==> config.mk <==
export PLATFORM = asap7
export DESIGN_NAME = mw_sr_driver
export DESIGN_NICKNAME = d
export VERILOG_FILES = /design/src/rtl/mw_sr_driver.sv
export SDC_FILE = /design/constraint.sdc
export NUM_CORES = 1
export LEC_CHECK = 0
export ABC_AREA = 1
export BUFFER_PORTS_ARGS = -buffer_cell BUFx2_ASAP7_75t_R
export CAP_MARGIN = 20
export CORE_MARGIN = 1
export CORE_UTILIZATION = 40
export CORNER = TC
export CTS_BUF_LIST = BUFx16f_ASAP7_75t_R
export CTS_CLUSTER_SIZE = 28
export DETAILED_ROUTE_END_ITERATION = 10
export PLACE_DENSITY = 0.67
export SLEW_MARGIN = 5
export SYNTH_ARGS = -nofsm -noshare
export SYNTH_HDL_FRONTEND = slang
export SYNTH_SLANG_ARGS = --single-unit
==> constraint.sdc <==
# times in ps, capacitances in fF
create_clock -name clk -period 330 [get_ports clk]
set_input_delay 16.5 -clock clk [delete_from_list [all_inputs] [get_ports clk]]
set_output_delay 16.5 -clock clk [all_outputs]
set_load 2 [all_outputs]
==> src/rtl/mw_sr_driver.sv <==
// Control stage ahead of the magnetron SR latch: synchronises and debounces the
// front-panel inputs, runs the cooking-session FSM and emits one-cycle set/reset pulses.

module mw_sr_debounce #(
  parameter int unsigned DEBOUNCE_CYCLES = 4,
  parameter int unsigned CNT_W           = 3
) (
  input  logic clk,
  input  logic rst,
  input  logic din,
  output logic filt
);

  localparam logic [CNT_W-1:0] CNT_LAST = CNT_W'(DEBOUNCE_CYCLES - 1);

  logic             sync1;
  logic             sync2;
  logic [CNT_W-1:0] cnt;

  // Level is accepted once sync2 has disagreed with filt for DEBOUNCE_CYCLES edges in a row
  always_ff @(posedge clk) begin
    if (rst) begin
      sync1 <= 1'b0;
      sync2 <= 1'b0;
      filt  <= 1'b0;
      cnt   <= '0;
    end else begin
      sync1 <= din;
      sync2 <= sync1;
      if (sync2 == filt) begin
        cnt <= '0;
      end else if (cnt == CNT_LAST) begin
        filt <= sync2;
        cnt  <= '0;
      end else begin
        cnt <= cnt + 1'b1;
      end
    end
  end

endmodule

module mw_sr_driver #(
  parameter int unsigned DEBOUNCE_CYCLES = 4,
  parameter int unsigned CNT_W           = 3
) (
  input  logic       clk,
  input  logic       rst,
  input  logic       start,
  input  logic       stop,
  input  logic       door_open,
  input  logic       timer_zero,
  output logic       s,
  output logic       r,
  output logic [1:0] state,
  output logic       cooking
);

  localparam logic [1:0] ST_IDLE  = 2'd0;
  localparam logic [1:0] ST_COOK  = 2'd1;
  localparam logic [1:0] ST_PAUSE = 2'd2;
  localparam logic [1:0] ST_DONE  = 2'd3;

  logic filt_start, filt_start_d;
  logic filt_stop, filt_stop_d;
  logic door_sync1, door_sync2, door_d;
  logic start_evt, stop_evt, door_evt, start_ok;
  logic [1:0] state_nxt;
  logic s_nxt, r_nxt;

  mw_sr_debounce #(
    .DEBOUNCE_CYCLES(DEBOUNCE_CYCLES),
    .CNT_W          (CNT_W)
  ) u_db_start (
    .clk (clk),
    .rst (rst),
    .din (start),
    .filt(filt_start)
  );

  mw_sr_debounce #(
    .DEBOUNCE_CYCLES(DEBOUNCE_CYCLES),
    .CNT_W          (CNT_W)
  ) u_db_stop (
    .clk (clk),
    .rst (rst),
    .din (stop),
    .filt(filt_stop)
  );

  // Door is a safety input: synchronised only, never debounced
  always_ff @(posedge clk) begin
    if (rst) begin
      door_sync1   <= 1'b0;
      door_sync2   <= 1'b0;
      door_d       <= 1'b0;
      filt_start_d <= 1'b0;
      filt_stop_d  <= 1'b0;
    end else begin
      door_sync1   <= door_open;
      door_sync2   <= door_sync1;
      door_d       <= door_sync2;
      filt_start_d <= filt_start;
      filt_stop_d  <= filt_stop;
    end
  end

  assign start_evt = filt_start & ~filt_start_d;
  assign stop_evt  = filt_stop & ~filt_stop_d;
  assign door_evt  = door_sync2 & ~door_d;
  assign start_ok  = start_evt & ~door_sync2 & ~timer_zero;

  always_comb begin
    state_nxt = state;
    s_nxt     = 1'b0;
    r_nxt     = 1'b0;
    case (state)
      ST_IDLE: begin
        if (start_ok) begin
          state_nxt = ST_COOK;
          s_nxt     = 1'b1;
        end
      end
      ST_COOK: begin
        if (door_sync2 || stop_evt) begin
          state_nxt = ST_PAUSE;
          r_nxt     = 1'b1;
        end else if (timer_zero) begin
          state_nxt = ST_DONE;
          r_nxt     = 1'b1;
        end
      end
      ST_PAUSE: begin
        if (stop_evt) begin
          state_nxt = ST_IDLE;
          r_nxt     = 1'b1;
        end else if (start_ok) begin
          state_nxt = ST_COOK;
          s_nxt     = 1'b1;
        end
      end
      ST_DONE: begin
        if (stop_evt || door_evt) begin
          state_nxt = ST_IDLE;
        end
      end
    endcase
    // Reset always wins so the latch never sees s and r together
    if (r_nxt) begin
      s_nxt = 1'b0;
    end
  end

  always_ff @(posedge clk) begin
    if (rst) begin
      state   <= ST_IDLE;
      s       <= 1'b0;
      r       <= 1'b1;
      cooking <= 1'b0;
    end else begin
      state   <= state_nxt;
      s       <= s_nxt;
      r       <= r_nxt;
      cooking <= (state_nxt == ST_COOK);
    end
  end

endmodule

==> key figures <==
CTS
  – CTS resizes: 0
  – CTS tree: built
  – H-tree Lvls: 1
  – CTS Hold Bufs: 0
  – Worst skew pair latency: 36 ps
  – CTS sink count: 22
  – Clock buffer depth: 2
  – CTS Root Buffer Type: BUFx16f
  – Clock transition at path regs: 11 ps
  – Post-CTS Setup Repair Bufs: 0
  – CTS Buf Count: 3

Placed design
  – Gpl congestion: 0.474
  – I/O Buffers: 10
  – Post-DP HPWL: 123 um
  – Placement Cell Area: 15.0 um2

Finish
  – Antenna fix cells: 0
  – Share of post-route cells with drive strength above 1: 0.336
  – Layout area overhead: 20.5%
  – Reg area: 6.42 um2
  – Area of the multi-input gates: 5.70 um2
  – Fill cells: 145
  – # nets final: 114
  – Post-route cell area: 16.0 um2

Yosys
  – Yosys cell types: 19
  – Area leader, netlist: DFFHQNx1
  – Mapped Nets: 100
  – Yosys top cell area share: 0.482
  – Top-count cell post-synth: DFFHQNx1
  – Syn avg cell area: 0.141 um2
  – Commonest cells in the netlist: DFFHQNx1 (22), INVx1 (13), NOR2x1 (13)
  – Flops & latches, synth: 22
  – Synth Flop Type: DFFHQNx1
  – Syn Std Cell Area: 13.3 um2
  – Post-Syn Instances: 94
  – Fraction of registers with async set/reset: 0
  – Post-synthesis sequential area ratio: 0.482
  – Area contributors post-synth: DFFHQNx1 (48%), NOR2x1 (8.6%), NAND2x1 (5.9%), AND2x2 (4.6%), INVx1 (4.3%)
  – Synth warn: 1

Min path
  – Type of the worst min-delay path: in -> reg

Critical path
  – Worst setup SP type: flop
  – Worst EP required: 353 ps
  – CP Capture Type: flop
  – Max FO, Critical Path: 5
  – Kind of critical path: reg -> reg
  – Worst EP arrival: 221 ps

STA
  – Hold Slack: 1.39 ps
  – Final Max Slew Viols: 0
  – Layout Skew: 1.34 ps
  – Final Critical Period: 198 ps
  – RSZ-0062 raised after global routing: no
  – Final Cycle Share: 0.600
  – Setup TNS: 0 ps
  – Fmax: 5050 MHz
  – Final hold violations: 0
  – Finish-stage setup viols: 0
  – Worst-margin pin slew: 68.3 ps
  – Max_slew headroom: 0.786

Route
  – Post-DRT Antenna Nets: 0
  – WL M4: 14 um
  – Vias: 721
  – DR vias/cell: 4.84
  – M2 WL: 65 um
  – Average wire per standard cell: 1.05 um
  – DRC: 0
  – DR WL M3: 72 um
  – First drt pass iteration count: 2
  – Total Wirelength: 157 um
  – Iteration-0 DRC Markers: 8

GRT
  – Largest net degree at the start of global routing: 14
  – GRT Overall Usage: 0.0379
  – Vias in the first global route: 720
  – Remaining global-route overflow: 0
  – First-pass GRT wire length: 283 um

Job
  – Max-cap viol count: 0

Die
  – Io pins: 11
  – Starting density of the core: 0.410
  – Die ar.: 60.3 um2
  – Core Region: 32.5 um2
  – Die Ht: 7.77 um
  – DIE WIDTH: 7.77 um
  – Rows: 21

Pwr
  – Peak VDD IR: 8960 uV
  – PwrDens: 11,400 nW/um2
  – Leak: 0.0146 uW

Run status
  – Status: finished clean
## routing by layer
layer	vias up	global-route usage	part of all wire
M4	8	0.0294	0.089
M5	0	0.00945	0.025
M2	377	0.0733	0.41
M6	0	0	0
M1	311	-	-
M3	25	0.0744	0.46
M7	-	0	0
## sequential cells by signal (all words and copies together) (netlist names)
register          count
u_db_stop.cnt         3
s                     1
cooking               1
r                     1
u_db_stop.sync2       1
filt_stop_d           1
u_db_start.filt       1
door_sync2            1
u_db_stop.sync1       1
u_db_start.cnt        3
u_db_start.sync1      1
door_sync1            1
u_db_start.sync2      1
door_d                1
filt_start_d          1
u_db_stop.filt        1
state                 2
## logic make-up after synthesis
logic type | share of synthesized area
AO/OA/AOI/OAI | 0.102
buffers and inverters | 0.0888
flip-flops | 0.482
AND/OR/NAND/NOR | 0.327
## path summary, 6_finish.rpt
kind,start,end,slack (ps),depth (start not counted)
worst max-delay path,u_db_stop.filt,state[1],132,6
worst min-delay path,stop,u_db_stop.sync1,1,2
worst max register to register,u_db_stop.filt,state[1],132,6
worst min register to register,u_db_stop.sync1,u_db_stop.sync2,49,1
## placed cells by master, fill, tap and decap left out, drive strengths merged, types with 4 or more instances in the layout
cell / n
AND2: 7
INV: 18
BUF: 13
AND3: 4
OAI21: 4
NAND3: 4
NAND2: 11
NOR2: 15
DFFHQN: 22
## critical path: stages, from the launching register on
cell      delay, ps
DFFHQNx1         77
INVx4            17
NAND2x2          19
AND2x2           27
NAND2x2          10
AND2x2           23
AOI21x1          11
## through the flow
step | utilization | worst slack [ps] | total power, uW | std cells
after floorplan | - | 135 | 89.1 | 94
after global placement | 0.462 | 131 | 89.9 | 145
after detailed placement | 0.462 | 129 | 90.0 | 145
after CTS | 0.494 | 132 | 184 | 149
after global routing | 0.494 | 127 | 186 | 149
final | 0.494 | 132 | 182 | 149
## where the power goes
part	switching, uW	leakage [uW]	internal [uW]	total, uW
Clock	30.0	0.00161	64.2	94.2
Combinational	3.33	0.00809	2.75	6.09
Sequential	1.01	0.00487	81.0	82.0
Total	34.3	0.0146	148	182
## layout make-up
| type | count | area share |
|---|---|---|
| clock buffers | 3 | 0.0601 |
| clock inverters | 1 | 0.00455 |
| inverters | 17 | 0.0573 |
| multi-input cells | 54 | 0.356 |
| flip-flops and latches | 22 | 0.400 |
| well taps | 42 | 0.0764 |
| repair buffers | 10 | 0.0455 |
Note: power is estimated with default switching activity, not from simulation.
